File: config.mk
export PLATFORM = ihp-sg13g2
export DESIGN_NAME = controlador_partida
export DESIGN_NICKNAME = d
export VERILOG_FILES = /design/src/rtl/controlador_partida_pkg.sv /design/src/rtl/controlador_partida_contador.sv /design/src/rtl/controlador_partida.sv
export SDC_FILE = /design/constraint.sdc
export NUM_CORES = 1
export LEC_CHECK = 0
export BUFFER_PORTS_ARGS = -buffer_cell sg13g2_buf_4
export CORE_MARGIN = 20
export CORE_UTILIZATION = 57
export DETAILED_ROUTE_END_ITERATION = 12
export PLACE_DENSITY = 0.91
export SLEW_MARGIN = 20
export SYNTH_ARGS = -nofsm -noshare
export SYNTH_HDL_FRONTEND = slang
export SYNTH_SLANG_ARGS = --single-unit
export TNS_END_PERCENT = 50
File: constraint.sdc
create_clock -name clock -period 2.64 [get_ports clock]
set_input_delay 0.396 -clock clock [delete_from_list [all_inputs] [get_ports clock]]
set_output_delay 0.396 -clock clock [all_outputs]
set_load 0.005 [all_outputs]
File: src/rtl/controlador_partida_pkg.sv
// Shared definitions for the naval-battle game sequencer: state and result
// encodings, board geometry and the cell index helper.
package controlador_partida_pkg;

  localparam int LINHAS_MAPA  = 7;
  localparam int COLUNAS_MAPA = 5;
  localparam int N_CELULAS    = LINHAS_MAPA * COLUNAS_MAPA;

  typedef enum logic [2:0] {
    DESLIGADO  = 3'd0,
    PREPARACAO = 3'd1,
    CONTANDO   = 3'd2,
    PRONTO     = 3'd3,
    ATAQUE     = 3'd4,
    VITORIA    = 3'd5,
    DERROTA    = 3'd6
  } estado_t;

  typedef enum logic [2:0] {
    NENHUM   = 3'd0,
    AGUA     = 3'd1,
    ACERTO   = 3'd2,
    REPETIDO = 3'd3,
    INVALIDO = 3'd4
  } ultimo_t;

  // Column-major cell index; the result only addresses the map for in-range coordinates.
  function automatic logic [5:0] indice_celula(input logic [2:0] linha, input logic [2:0] coluna);
    logic [5:0] v_idx;
    v_idx = 6'(coluna) * 6'(LINHAS_MAPA) + 6'(linha);
    return v_idx;
  endfunction

endpackage

File: src/rtl/controlador_partida_contador.sv
// Sequential popcount of the locked map: one cell per cycle, 35 cycles,
// with a one-cycle done flag once the final total is registered.
module contador_navios
  import controlador_partida_pkg::*;
(
  input  logic        clock,
  input  logic        reset_n,
  input  logic        limpa,
  input  logic        inicia,
  input  logic [34:0] mapa,
  output logic        fim,
  output logic [5:0]  total
);

  logic [5:0] r_idx;
  logic [5:0] r_total;
  logic       r_ativo;
  logic       r_fim;

  // Scan index, running total and end flag.
  always_ff @(posedge clock or negedge reset_n) begin
    if (!reset_n) begin
      r_idx   <= 6'd0;
      r_total <= 6'd0;
      r_ativo <= 1'b0;
      r_fim   <= 1'b0;
    end else if (limpa) begin
      r_idx   <= 6'd0;
      r_total <= 6'd0;
      r_ativo <= 1'b0;
      r_fim   <= 1'b0;
    end else if (inicia) begin
      r_idx   <= 6'd0;
      r_total <= 6'd0;
      r_ativo <= 1'b1;
      r_fim   <= 1'b0;
    end else if (r_ativo) begin
      r_total <= r_total + {5'd0, mapa[r_idx]};
      if (r_idx == 6'(N_CELULAS - 1)) begin
        r_ativo <= 1'b0;
        r_fim   <= 1'b1;
      end else begin
        r_idx   <= r_idx + 6'd1;
        r_fim   <= 1'b0;
      end
    end else begin
      r_fim <= 1'b0;
    end
  end

  assign fim   = r_fim;
  assign total = r_total;

endmodule

File: src/rtl/controlador_partida.sv
// Game sequencer for the naval-battle board: state machine, map lock,
// shot/hit bookkeeping, end-of-game judgement and status LEDs.
module controlador_partida #(
  parameter int MAX_TIROS = 20,
  parameter int LINHAS    = 7,
  parameter int COLUNAS   = 5
) (
  input  logic        clock,
  input  logic        reset_n,
  input  logic        liga,
  input  logic        modo,
  input  logic        confirmar,
  input  logic [2:0]  coord_linha,
  input  logic [2:0]  coord_coluna,
  input  logic [34:0] mapa_sel,
  output logic [2:0]  estado,
  output logic [34:0] matriz_tiro,
  output logic [34:0] matriz_acerto,
  output logic [5:0]  tiros,
  output logic [5:0]  acertos,
  output logic [5:0]  total_navio,
  output logic        evento,
  output logic        LED_R,
  output logic        LED_G,
  output logic        LED_B
);
  import controlador_partida_pkg::*;

  estado_t     r_estado, w_estado_n;
  ultimo_t     r_ultimo, w_ultimo_n;
  logic [34:0] r_mapa_trav, w_mapa_n;
  logic [34:0] r_tiro, w_tiro_n;
  logic [34:0] r_acerto, w_acerto_n;
  logic [5:0]  r_tiros, w_tiros_n;
  logic [5:0]  r_acertos, w_acertos_n;
  logic        r_evento, w_evento_n;
  logic        r_led_r, r_led_g, r_led_b;
  logic        w_led_r, w_led_g, w_led_b;
  logic        w_inicia, w_limpa, w_fim, w_rejeita;
  logic [5:0]  w_total;
  logic        w_valida, w_repetido;
  logic [5:0]  w_idx;

  assign w_valida   = (coord_linha < 3'(LINHAS)) && (coord_coluna < 3'(COLUNAS));
  assign w_idx      = w_valida ? indice_celula(coord_linha, coord_coluna) : 6'd0;
  assign w_repetido = w_valida ? r_tiro[w_idx] : 1'b0;

  contador_navios u_contador (
    .clock   (clock),
    .reset_n (reset_n),
    .limpa   (w_limpa),
    .inicia  (w_inicia),
    .mapa    (r_mapa_trav),
    .fim     (w_fim),
    .total   (w_total)
  );

  // Next state, shot judgement and next LED values; liga then modo override confirmar.
  always_comb begin
    w_estado_n  = r_estado;
    w_ultimo_n  = r_ultimo;
    w_mapa_n    = r_mapa_trav;
    w_tiro_n    = r_tiro;
    w_acerto_n  = r_acerto;
    w_tiros_n   = r_tiros;
    w_acertos_n = r_acertos;
    w_evento_n  = 1'b0;
    w_inicia    = 1'b0;
    w_limpa     = 1'b0;
    w_rejeita   = 1'b0;
    w_led_r     = 1'b0;
    w_led_g     = 1'b0;
    w_led_b     = 1'b0;

    if (!liga) begin
      w_estado_n = DESLIGADO;
    end else begin
      case (r_estado)
        DESLIGADO: w_estado_n = PREPARACAO;
        PREPARACAO: begin
          if (confirmar) begin
            w_estado_n = CONTANDO;
            w_mapa_n   = mapa_sel;
            w_inicia   = 1'b1;
          end else begin
            w_estado_n = PREPARACAO;
          end
        end
        CONTANDO: begin
          if (w_fim) begin
            if (w_total == 6'd0) begin
              w_estado_n = PREPARACAO;
              w_rejeita  = 1'b1;
            end else begin
              w_estado_n = PRONTO;
            end
          end else begin
            w_estado_n = CONTANDO;
          end
        end
        PRONTO: begin
          if (modo) begin
            w_estado_n = ATAQUE;
          end else if (confirmar) begin
            w_estado_n = CONTANDO;
            w_mapa_n   = mapa_sel;
            w_inicia   = 1'b1;
          end else begin
            w_estado_n = PRONTO;
          end
        end
        ATAQUE: begin
          if (!modo) begin
            w_estado_n = PREPARACAO;
          end else if (confirmar) begin
            w_evento_n = 1'b1;
            if (!w_valida) begin
              w_ultimo_n = INVALIDO;
            end else if (w_repetido) begin
              w_ultimo_n = REPETIDO;
            end else begin
              w_tiro_n[w_idx] = 1'b1;
              w_tiros_n       = r_tiros + 6'd1;
              if (r_mapa_trav[w_idx]) begin
                w_acerto_n[w_idx] = 1'b1;
                w_acertos_n       = r_acertos + 6'd1;
                w_ultimo_n        = ACERTO;
              end else begin
                w_ultimo_n = AGUA;
              end
              // The winning hit beats the limit shot when both land together.
              if (w_acertos_n == w_total) begin
                w_estado_n = VITORIA;
              end else if (w_tiros_n == 6'(MAX_TIROS)) begin
                w_estado_n = DERROTA;
              end else begin
                w_estado_n = ATAQUE;
              end
            end
          end else begin
            w_estado_n = ATAQUE;
          end
        end
        VITORIA, DERROTA: begin
          if (!modo) begin
            w_estado_n = PREPARACAO;
          end else begin
            w_estado_n = r_estado;
          end
        end
        default: w_estado_n = DESLIGADO;
      endcase
    end

    if (w_estado_n == DESLIGADO || w_estado_n == PREPARACAO) begin
      w_limpa     = 1'b1;
      w_mapa_n    = 35'd0;
      w_tiro_n    = 35'd0;
      w_acerto_n  = 35'd0;
      w_tiros_n   = 6'd0;
      w_acertos_n = 6'd0;
      w_ultimo_n  = NENHUM;
    end else begin
      w_limpa = 1'b0;
    end

    case (w_estado_n)
      ATAQUE: begin
        w_led_g = (w_ultimo_n == ACERTO);
        w_led_r = (w_ultimo_n == AGUA);
        w_led_b = (w_ultimo_n == REPETIDO) || (w_ultimo_n == INVALIDO);
      end
      PREPARACAO, PRONTO: w_led_b = 1'b1;
      VITORIA:            w_led_g = 1'b1;
      DERROTA:            w_led_r = 1'b1;
      default: begin
        w_led_r = 1'b0;
        w_led_g = 1'b0;
        w_led_b = 1'b0;
      end
    endcase
    w_led_b = w_led_b | w_rejeita;
  end

  // State, game record and registered outputs.
  always_ff @(posedge clock or negedge reset_n) begin
    if (!reset_n) begin
      r_estado    <= DESLIGADO;
      r_ultimo    <= NENHUM;
      r_mapa_trav <= 35'd0;
      r_tiro      <= 35'd0;
      r_acerto    <= 35'd0;
      r_tiros     <= 6'd0;
      r_acertos   <= 6'd0;
      r_evento    <= 1'b0;
      r_led_r     <= 1'b0;
      r_led_g     <= 1'b0;
      r_led_b     <= 1'b0;
    end else begin
      r_estado    <= w_estado_n;
      r_ultimo    <= w_ultimo_n;
      r_mapa_trav <= w_mapa_n;
      r_tiro      <= w_tiro_n;
      r_acerto    <= w_acerto_n;
      r_tiros     <= w_tiros_n;
      r_acertos   <= w_acertos_n;
      r_evento    <= w_evento_n;
      r_led_r     <= w_led_r;
      r_led_g     <= w_led_g;
      r_led_b     <= w_led_b;
    end
  end

  assign estado        = r_estado;
  assign matriz_tiro   = r_tiro;
  assign matriz_acerto = r_acerto;
  assign tiros         = r_tiros;
  assign acertos       = r_acertos;
  assign total_navio   = w_total;
  assign evento        = r_evento;
  assign LED_R         = r_led_r;
  assign LED_G         = r_led_g;
  assign LED_B         = r_led_b;

endmodule

==> results of run 1 <==
## power groups by stage
stage               clock network, uW  logic, uW  registers (uW)
finish                           2610        359            2930
global route                     2720        386            2930
CTS                              2620        350            2930
detailed placement                  0        343            2950
global placement                    0        334            2950
floorplan                           0        199            2950
## cell type report
| class | count | area (sq um) |
|---|---|---|
| sequential | 141 | 6907 |
| fill | 996 | 6403 |
| timing repair buffer | 276 | 3152 |
| multi-input combinational | 643 | 6327 |
| clock buffer | 49 | 1504 |
| inverter | 20 | 110.7 |
| clock inverter | 13 | 70.76 |
## cell families (layout without fill, tap and decap cells)
family,Yosys count,count (layout),share of synthesized area
flip-flops,141,141,0.4833
AND/OR/NAND/NOR,406,406,0.2438
buffers and inverters,103,358,0.07402
XOR/XNOR,30,30,0.03047
multiplexers,20,20,0.03936
AO/OA/AOI/OAI,187,187,0.1291
## layer usage
layer,share of wire,track usage
Metal2,0.49,0.3143
Metal3,0.41,0.1795
Metal4,0.097,0.01717
Metal5,0.00077,0
## worst register-to-register path, stage by stage (launching register included)
cell,delay [ns]
dfrbpq_1,0.19
mux2_1,0.12
a22oi_1,0.17
nor2_1,0.09
a221oi_1,0.11
and4_1,0.20
a21o_1,0.11
nand4_1,0.13
buf_4,0.13
nor2_2,0.07
and3_1,0.22
and2_1,0.25
a21oi_1,0.14
nor2_1,0.12
## sequential cells by signal (all words and copies together) (netlist names)
signal and flops:
matriz_acerto 35, matriz_tiro 35, r_mapa_trav 35, acertos 6
tiros 6, u_contador.r_idx 6, u_contador.total 6, estado 3
r_ultimo 3, LED_B 1, LED_G 1, LED_R 1
evento 1, u_contador.fim 1, u_contador.r_ativo 1
## cell usage after synthesis
| master | instances |
|---|---|
| or4_1 | 1 |
| inv_1 | 19 |
| mux2_1 | 10 |
| xor2_1 | 15 |
| nand3_1 | 38 |
| a21oi_2 | 8 |
| and3_1 | 9 |
| and4_1 | 9 |
| nand3b_1 | 9 |
| nor4_1 | 8 |
| a221oi_1 | 10 |
| nand2b_1 | 11 |
| nor2_1 | 119 |
| nor2_2 | 10 |
| buf_1 | 42 |
| buf_2 | 17 |
| dfrbpq_1 | 141 |
| inv_2 | 1 |
| nand2_1 | 109 |
| mux4_1 | 10 |
| nor3_1 | 13 |
| nor4_2 | 1 |
| buf_4 | 11 |
| a21oi_1 | 118 |
| buf_8 | 12 |
| or3_1 | 3 |
| a21o_1 | 5 |
| xnor2_1 | 15 |
| or2_1 | 6 |
| nor3_2 | 1 |
| nor2b_2 | 1 |
| a22oi_1 | 18 |
| and2_1 | 20 |
| buf_16 | 1 |
| nand4_1 | 15 |
| nor2b_1 | 23 |
| o21ai_1 | 28 |
## worst max path at each step
stage / start / to / cells past startpoint / slack (ns)
finish: coord_linha[1] / matriz_acerto[12]$_DFFE_PN0P_ / 16 / 0.09
floorplan: coord_coluna[0] / acertos[5]$_DFFE_PN0P_ / 16 / 0.27
detailed placement: coord_linha[1] / matriz_acerto[12]$_DFFE_PN0P_ / 16 / -0.02
global route: coord_linha[1] / matriz_acerto[12]$_DFFE_PN0P_ / 16 / 0.04
CTS: coord_linha[1] / matriz_acerto[12]$_DFFE_PN0P_ / 16 / 0.22
global placement: coord_linha[0] / LED_B$_DFF_PN0_ / 16 / 0.06
## through the flow
| stage | hold slack [ns] | setup WS, ns | setup TNS (ns) |
|---|---|---|---|
| after floorplan | 0.2670 | 0.2726 | 0 |
| after CTS | 0.1748 | 0.2184 | 0 |
| after global routing | 0.1609 | 0.04440 | 0 |
| after detailed placement | 0.2763 | -0.01879 | -0.01879 |
| after global placement | 0.2740 | 0.06315 | 0 |
| final | 0.1916 | 0.09465 | 0 |
==> impl_metrics.ini, run 1 <==
[worst_hold_path]
hp-start = mapa_sel[26]
hold_path_class = primary input to register
holdPathEnd = r_mapa_trav[26]$_DFFE_PN0P_
holdPathStages = 3

[yosys]
synth_area_leaders = dfrbpq_1 48%, a21oi_1 7.5%, nor2_1 6.0%, nand2_1 5.5%, mux4_1 2.7%
synth_seq_cells = 141
synth_cells = 887
synth_nets = 933
yosysSeqAreaShare = 0.4833
yosysTopAreaCellShare = 0.4833
synth_area_sq_mm = 0.01429
syn_avg_cell_area_sq_um = 16.11
synth_cell_types = 37
synth_top_cell_by_area = dfrbpq_1
yosys_warnings = 1

[clock_tree]
cts_tree = built
post_cts.repair.setup_buffers = 0
worst_setup_hold_path_clk_slew_ns = 0.03
cts.sinks = 141
clockBufferDepth = 3
clockRootBuffer = buf_8
cts.htree.levels = 5
cts_hold_buf = 0
clock_latency_ns = 0.38
cts_resized = 0
cts-buffers-inserted = 49

[floorplan]
die_x_um = 198.3
dieArea_sq_mm = 0.03934
nWellTaps = 0
start_util = 0.5840
ios = 141
core_area_sq_mm = 0.02447
num_rows = 41
die_h_um = 198.3

[finish]
area_growth_syn_to_layout_pct = 26.44
nets = 1177
layout-drive-gt1-share = 0.1988
layout_common_cells = 143 x buf_4, 141 x dfrbpq_1, 120 x buf_1, 119 x nor2_1, 118 x a21oi_1
post-route-util = 0.7384
stdcell_count = 1142
final_common_cell = buf_4
stdcell_area_sq_mm = 0.01807
insertedDiodeCount = 0

[setup_path]
cp-start-kind = primary input
worstPathArrival_ns = 2.78
crit_type = primary input to register
path_cells = buf_4 > buf_1 > nand2b_1 > nor4_1 > a221oi_1 > buf_1 > nand2b_1 > nand3_1 > o21ai_1 > nand4_1 > buf_4 > nor2_2 > and3_1 > and2_1 > a21oi_1 > nor2_1
path_max_fanout = 8
required_ns = 2.87
r2r_slack_ns = 0.44
slowest_delay_ns = 0.25
worst_path_max_delay_cell = a221oi_1
r2r_end = matriz_acerto[12]$_DFFE_PN0P_
rr_worst_depth = 13
cp-end-kind = register
cp_top_family = simple AND/OR/NAND/NOR gates
worst-path-buf-inv = 4
reg2reg_from = matriz_tiro[34]$_DFFE_PN0P_

[timing]
finalMaxSlewViolations = 0
fin_crit_sh = 0.9641
drv_fanout = 1
slew_headroom = 0.8619
timing.final.crit_period_ns = 2.545
rsz0062_at_grt = false
tightest_slew_ns = 0.3463
fmax_mhz = 392.9
setup_viol = 0
finClkSkew_ns = 0.01046
finalHoldViolCount = 0

[power]
intPower_uw = 4855
p_per_area_mw_per_mm2 = 326.6
ir_drop_mv = 7.108
power.switching_fraction = 0.1774
leakagePower_uw = 0.5572
pwr-share-seq = 0.496
power_frac_clock = 0.443
p_total_uw = 5902
comb_power_share = 0.061
power_switching_uw = 1047

[global_routing]
track_usage = 0.1233
grt_max_degree = 17
antenna_found_initial = 0
grt_pass1_wl_um = 55310
grt.overflow.total = 0
grt_pass1_vias = 7618

[routing]
ant_nets = 0
routedWlPerCell_um = 31.91
routed_via_density = 6.865
dr_wl_metal3_um = 14990
wl_um = 36440
wl_metal2_um = 17890
route.metal4.wl_um = 3533
drt_iter0_drc = 597
firstDrtPassIters = 5
vias = 7840
drc = 0

[place]
portBuffers = 140
placed_area_sq_mm = 0.01650
gp_congestion = 0.5789
dp_cells = 1080
dp_hpwl_um = 26180

[outcome]
status = finished, violations left
violations = fanout limit

[run]
max_cap_viol_count = 0
(Power assumes the default switching activity.)
==> run 2, diff against run 1 <==
--- a/config.mk
+++ b/config.mk
@@ -7,9 +7,9 @@
 export LEC_CHECK = 0
 export BUFFER_PORTS_ARGS = -buffer_cell sg13g2_buf_4
 export CORE_MARGIN = 20
-export CORE_UTILIZATION = 57
+export CORE_UTILIZATION = 45
 export DETAILED_ROUTE_END_ITERATION = 12
-export PLACE_DENSITY = 0.91
+export PLACE_DENSITY = 0.76
 export SLEW_MARGIN = 20
 export SYNTH_ARGS = -nofsm -noshare
 export SYNTH_HDL_FRONTEND = slang
==> impl_metrics.ini, run 2 (synthesis gave the netlist of run 1 again) <==
[routing]
wl_um = 34690
vias = 7305
routedWlPerCell_um = 30.35
drc = 0
ant_nets = 0
drt_iter0_drc = 437
routed_via_density = 6.391
firstDrtPassIters = 4

[finish]
layout_common_cells = 142 x buf_4, 141 x dfrbpq_1, 119 x nor2_1, 118 x a21oi_1, 111 x buf_1
stdcell_area_sq_mm = 0.01816
area_growth_syn_to_layout_pct = 27.09
final_common_cell = buf_4
layout-drive-gt1-share = 0.2073
fillCellCount = 1668
nets = 1178
insertedDiodeCount = 0

[setup_path]
crit_type = primary input to register
crit_top_cell = a221oi_1
worstPathArrival_ns = 2.63
path_cells = buf_4 > buf_2 > nand2b_1 > mux2_1 > o21ai_1 > a221oi_1 > and4_1 > a221oi_1 > or3_1 > buf_1 > and3_1 > nor2b_2 > buf_8 > a21oi_2 > nor2_1
cp-start-kind = primary input
path_max_fanout = 8
cp-end-kind = register
slowest_delay_ns = 0.31
worst_path_max_delay_cell = o21ai_1
required_ns = 2.89

[timing]
tightest_slew_ns = 0.4508
finalMaxSlewViolations = 0
holdWs_ns = 0.1981
setup_viol = 0
slew_headroom = 0.8202
finalHoldViolCount = 0
fmax_mhz = 419.0
fin_crit_sh = 0.9040
setup_tns_ns = 0
drv_fanout = 1
finClkSkew_ns = 0.02370
timing.final.crit_period_ns = 2.387
rsz0062_at_grt = false

[power]
power_switching_uw = 1022
p_total_uw = 5888
power_frac_clock = 0.440
pwr-share-seq = 0.498
power.switching_fraction = 0.1736
p_per_area_mw_per_mm2 = 324.2
intPower_uw = 4865
comb_power_share = 0.062
ir_drop_mv = 10.25
leakagePower_uw = 0.9150

[floorplan]
start_util = 0.4628
die_x_um = 218.2
nWellTaps = 0
core_area_sq_mm = 0.03088
ios = 141
die_h_um = 218.2
dieArea_sq_mm = 0.04762
num_rows = 46

[place]
portBuffers = 140
gp_congestion = 0.5516
placed_area_sq_mm = 0.01659
dp_hpwl_um = 26790

[worst_hold_path]
hold_path_class = primary input to register

[global_routing]
track_usage = 0.09746
antenna_found_initial = 0
grt.overflow.total = 0
grt_pass1_wl_um = 53490
grt_max_degree = 17
grt_pass1_vias = 7415

[clock_tree]
clock_latency_ns = 0.38
cts_hold_buf = 0
post_cts.repair.setup_buffers = 0
clockRootBuffer = buf_8
cts.sinks = 141
worst_setup_hold_path_clk_slew_ns = 0.03
cts_tree = built
cts.htree.levels = 5
clockBufferDepth = 3
cts-buffers-inserted = 49
cts_resized = 0

[outcome]
status = finished, violations left
violations = fanout limit

[run]
max_cap_viol_count = 0
==> run 2: cell count changes in the layout (fill, tap and decap cells not counted), sizes merged <==
cell	change
buf	+1
==> run 2: per-stage QoR <==
| stage | cells | setup WS, ns | utilization |
|---|---|---|---|
| after floorplan | 887 | 0.2726 | - |
| after global placement | 1081 | -0.03638 | 0.5372 |
| after detailed placement | 1081 | -0.07349 | 0.5372 |
| after CTS | 1143 | 0.3043 | 0.5882 |
| after global routing | 1143 | 0.07871 | 0.5882 |
| final | 1143 | 0.2533 | 0.5882 |
==> run 2: path summary, 6_finish.rpt <==
kind,from,endpoint,slack (ns),depth (start not counted)
hold reg to reg,matriz_acerto[17]$_DFFE_PN0P_,matriz_acerto[17]$_DFFE_PN0P_,0.28,2
hold / removal,liga,estado[1]$_DFF_PN0_,0.20,2
setup reg to reg,u_contador.total[4]$_DFFE_PN0P_,r_mapa_trav[5]$_DFFE_PN0P_,0.53,13
setup / recovery,coord_coluna[1],matriz_acerto[19]$_DFFE_PN0P_,0.25,15
max in group asynchronous,reset_n,r_mapa_trav[7]$_DFFE_PN0P_,1.65,4
min in group asynchronous,reset_n,matriz_acerto[18]$_DFFE_PN0P_,0.24,1
==> run 2: cell type report <==
type	count	area [sq um]	area share
multi-input combinational	643	6327	0.3483
inverter	20	110.7	0.006093
clock inverter	13	70.76	0.003896
timing repair buffer	277	3244	0.1786
sequential	141	6907	0.3803
clock buffer	49	1504	0.08281
==> run 2: power groups by stage <==
stage	Clock, uW	Combinational [uW]	Sequential (uW)
2_1_floorplan	0	199	2950
3_3_place_gp	0	355	2950
3_5_place_dp	0	359	2950
4_1_cts	2600	363	2930
5_1_grt	2710	400	2930
6_report	2590	366	2930
==> run 2: critical path: cells and delay by family <==
family	cells	cell delay [ns]
buffers and inverters	4	0.45
AOI/OAI and AO/OA	4	0.68
and+or+nand+nor	6	0.91
muxes	1	0.19
==> run 2: per-layer routing <==
| metal | up-vias | global-route usage | share of wire | wire, um |
|---|---|---|---|---|
| Metal1 | 3658 | - | - | - |
| Metal2 | 3395 | 0.2485 | 0.52 | 18110 |
| Metal3 | 246 | 0.1515 | 0.44 | 15200 |
| Metal4 | 6 | 0.0006459 | 0.039 | 1362 |
| Metal5 | - | 0 | 0.00035 | 12 |
==> run 3, diff against run 2 <==
--- a/config.mk
+++ b/config.mk
@@ -7,9 +7,10 @@
 export LEC_CHECK = 0
 export BUFFER_PORTS_ARGS = -buffer_cell sg13g2_buf_4
 export CORE_MARGIN = 20
-export CORE_UTILIZATION = 45
+export CORE_UTILIZATION = 50
 export DETAILED_ROUTE_END_ITERATION = 12
-export PLACE_DENSITY = 0.76
+export PLACE_DENSITY = 0.82
+export SETUP_SLACK_MARGIN = 0.05
 export SLEW_MARGIN = 20
 export SYNTH_ARGS = -nofsm -noshare
 export SYNTH_HDL_FRONTEND = slang
==> impl_metrics.ini, run 3 (synthesis gave the netlist of run 1 again) <==
[outcome]
status = finished, violations left
violations = fanout limit

[timing]
tightest_slew_ns = 0.5331
slew_headroom = 0.7874
setup_tns_ns = 0
finalMaxSlewViolations = 0
timing.final.crit_period_ns = 2.415
fin_crit_sh = 0.9147
drv_fanout = 1
fmax_mhz = 414.1
finClkSkew_ns = 0.008153
finalHoldViolCount = 0
rsz0062_at_grt = false
setup_viol = 0

[setup_path]
worst_path_max_delay_cell = nand4_1
worstPathArrival_ns = 2.65
rr_worst_depth = 13
path_cells = buf_4 > buf_1 > and2_1 > nand4_1 > nand4_1 > buf_1 > nand3_1 > nand4_1 > o21ai_1 > nand4_1 > buf_2 > nor2_2 > and3_1 > and2_1 > a21oi_1 > nor2_1
reg2reg_from = u_contador.total[4]$_DFFE_PN0P_
r2r_slack_ns = 0.45
slowest_delay_ns = 0.27
crit_top_cell = nand4_1
path_max_fanout = 8
cp-end-kind = register
crit_type = primary input to register
cp-start-kind = primary input
required_ns = 2.87
r2r_end = matriz_acerto[22]$_DFFE_PN0P_

[floorplan]
core_area_sq_mm = 0.02802
die_h_um = 209.1
dieArea_sq_mm = 0.04371
die_x_um = 209.1
nWellTaps = 0
start_util = 0.5100
ios = 141
num_rows = 44

[clock_tree]
cts.htree.levels = 5
clockBufferDepth = 3
clock_latency_ns = 0.37
post_cts.repair.setup_buffers = 0
cts_tree = built
cts-buffers-inserted = 49
cts_resized = 0
worst_setup_hold_path_clk_slew_ns = 0.03
clockRootBuffer = buf_8
cts.sinks = 141
cts_hold_buf = 0

[run]
max_cap_viol_count = 0

[worst_hold_path]
hold_path_class = primary input to register
holdPathEnd = r_mapa_trav[1]$_DFFE_PN0P_
holdPathStages = 3
hp-start = mapa_sel[1]

[power]
ir_drop_mv = 7.244
p_per_area_mw_per_mm2 = 325.7
leakagePower_uw = 0.7690

[routing]
wl_um = 34490
drt_iter0_drc = 428
vias = 7433
firstDrtPassIters = 4
dr_wl_metal3_um = 14570
wl_metal2_um = 17850
routedWlPerCell_um = 30.09
route.metal4.wl_um = 2052
routed_via_density = 6.486
drc = 0
ant_nets = 0

[global_routing]
grt_pass1_wl_um = 52830
antenna_found_initial = 0
grt_pass1_vias = 7329
grt_max_degree = 17
grt.overflow.total = 0
track_usage = 0.1044

[place]
dp_cells = 1084
gp_congestion = 0.5741
placed_area_sq_mm = 0.01650
portBuffers = 140
dp_hpwl_um = 26470

[finish]
nets = 1181
layout_common_cells = 144 x buf_4, 141 x dfrbpq_1, 123 x buf_1, 119 x nor2_1, 118 x a21oi_1
stdcell_area_sq_mm = 0.01808
area_growth_syn_to_layout_pct = 26.49
insertedDiodeCount = 0
layout-drive-gt1-share = 0.1990
final_common_cell = buf_4
stdcell_count = 1146
-- run 3: changes by cell type in the layout (fill, tap and decap cells not counted), sizes merged --
cell,change
buf,+3
-- run 3: power by group --
group	internal (uW)	switching, uW
clock	1810	789
sequential	2920	12.6
combinational	130	229
total	4860	1030
-- run 3: area by class of cell --
| class | count | area [sq um] |
|---|---|---|
| sequential | 141 | 6907 |
| timing repair buffer | 280 | 3159 |
| clock buffer | 49 | 1504 |
| clock inverter | 13 | 70.76 |
| fill | 1325 | 9943 |
| multi-input combinational | 643 | 6327 |
| inverter | 20 | 110.7 |
-- run 3: how the worst max path moves through the flow --
| stage | startpoint | endpoint | slack (ns) | depth (start not counted) |
|---|---|---|---|---|
| 6_report | coord_coluna[1] | matriz_acerto[12]$_DFFE_PN0P_ | 0.23 | 16 |
| 5_1_grt | coord_coluna[1] | matriz_acerto[12]$_DFFE_PN0P_ | 0.07 | 16 |
| 4_1_cts | coord_coluna[1] | matriz_acerto[12]$_DFFE_PN0P_ | 0.30 | 16 |
| 3_5_place_dp | coord_coluna[1] | LED_B$_DFF_PN0_ | -0.03 | 15 |
| 3_3_place_gp | coord_coluna[1] | LED_B$_DFF_PN0_ | 0.01 | 14 |
| 2_1_floorplan | coord_coluna[0] | acertos[5]$_DFFE_PN0P_ | 0.27 | 16 |
-- run 3: critical path, delay by kind of cell --
family,cells,cell delay (ns)
AO/OA/AOI/OAI,2,0.27
buffers and inverters,4,0.54
AND/OR/NAND/NOR,10,1.44
-- run 3: layer usage --
metal,vias to the layer above,GRT usage,share of wire
Metal1,3669,-,-
Metal2,3421,0.2732,0.52
Metal3,340,0.1556,0.42
Metal4,3,0.002317,0.060
Metal5,-,0,0.00046
-- run 3: through the flow --
stage               total power [uW]  utilization  setup slack (ns)  hold slack (ns)
floorplan                       3149            -            0.2726           0.2670
CTS                             5883       0.6452            0.2995           0.1852
detailed placement              3306       0.5890          -0.02746           0.2774
finish                          5887       0.6452            0.2253           0.2010
global placement                3300       0.5890           0.01155           0.2727
global route                    6029       0.6452           0.06835           0.1802
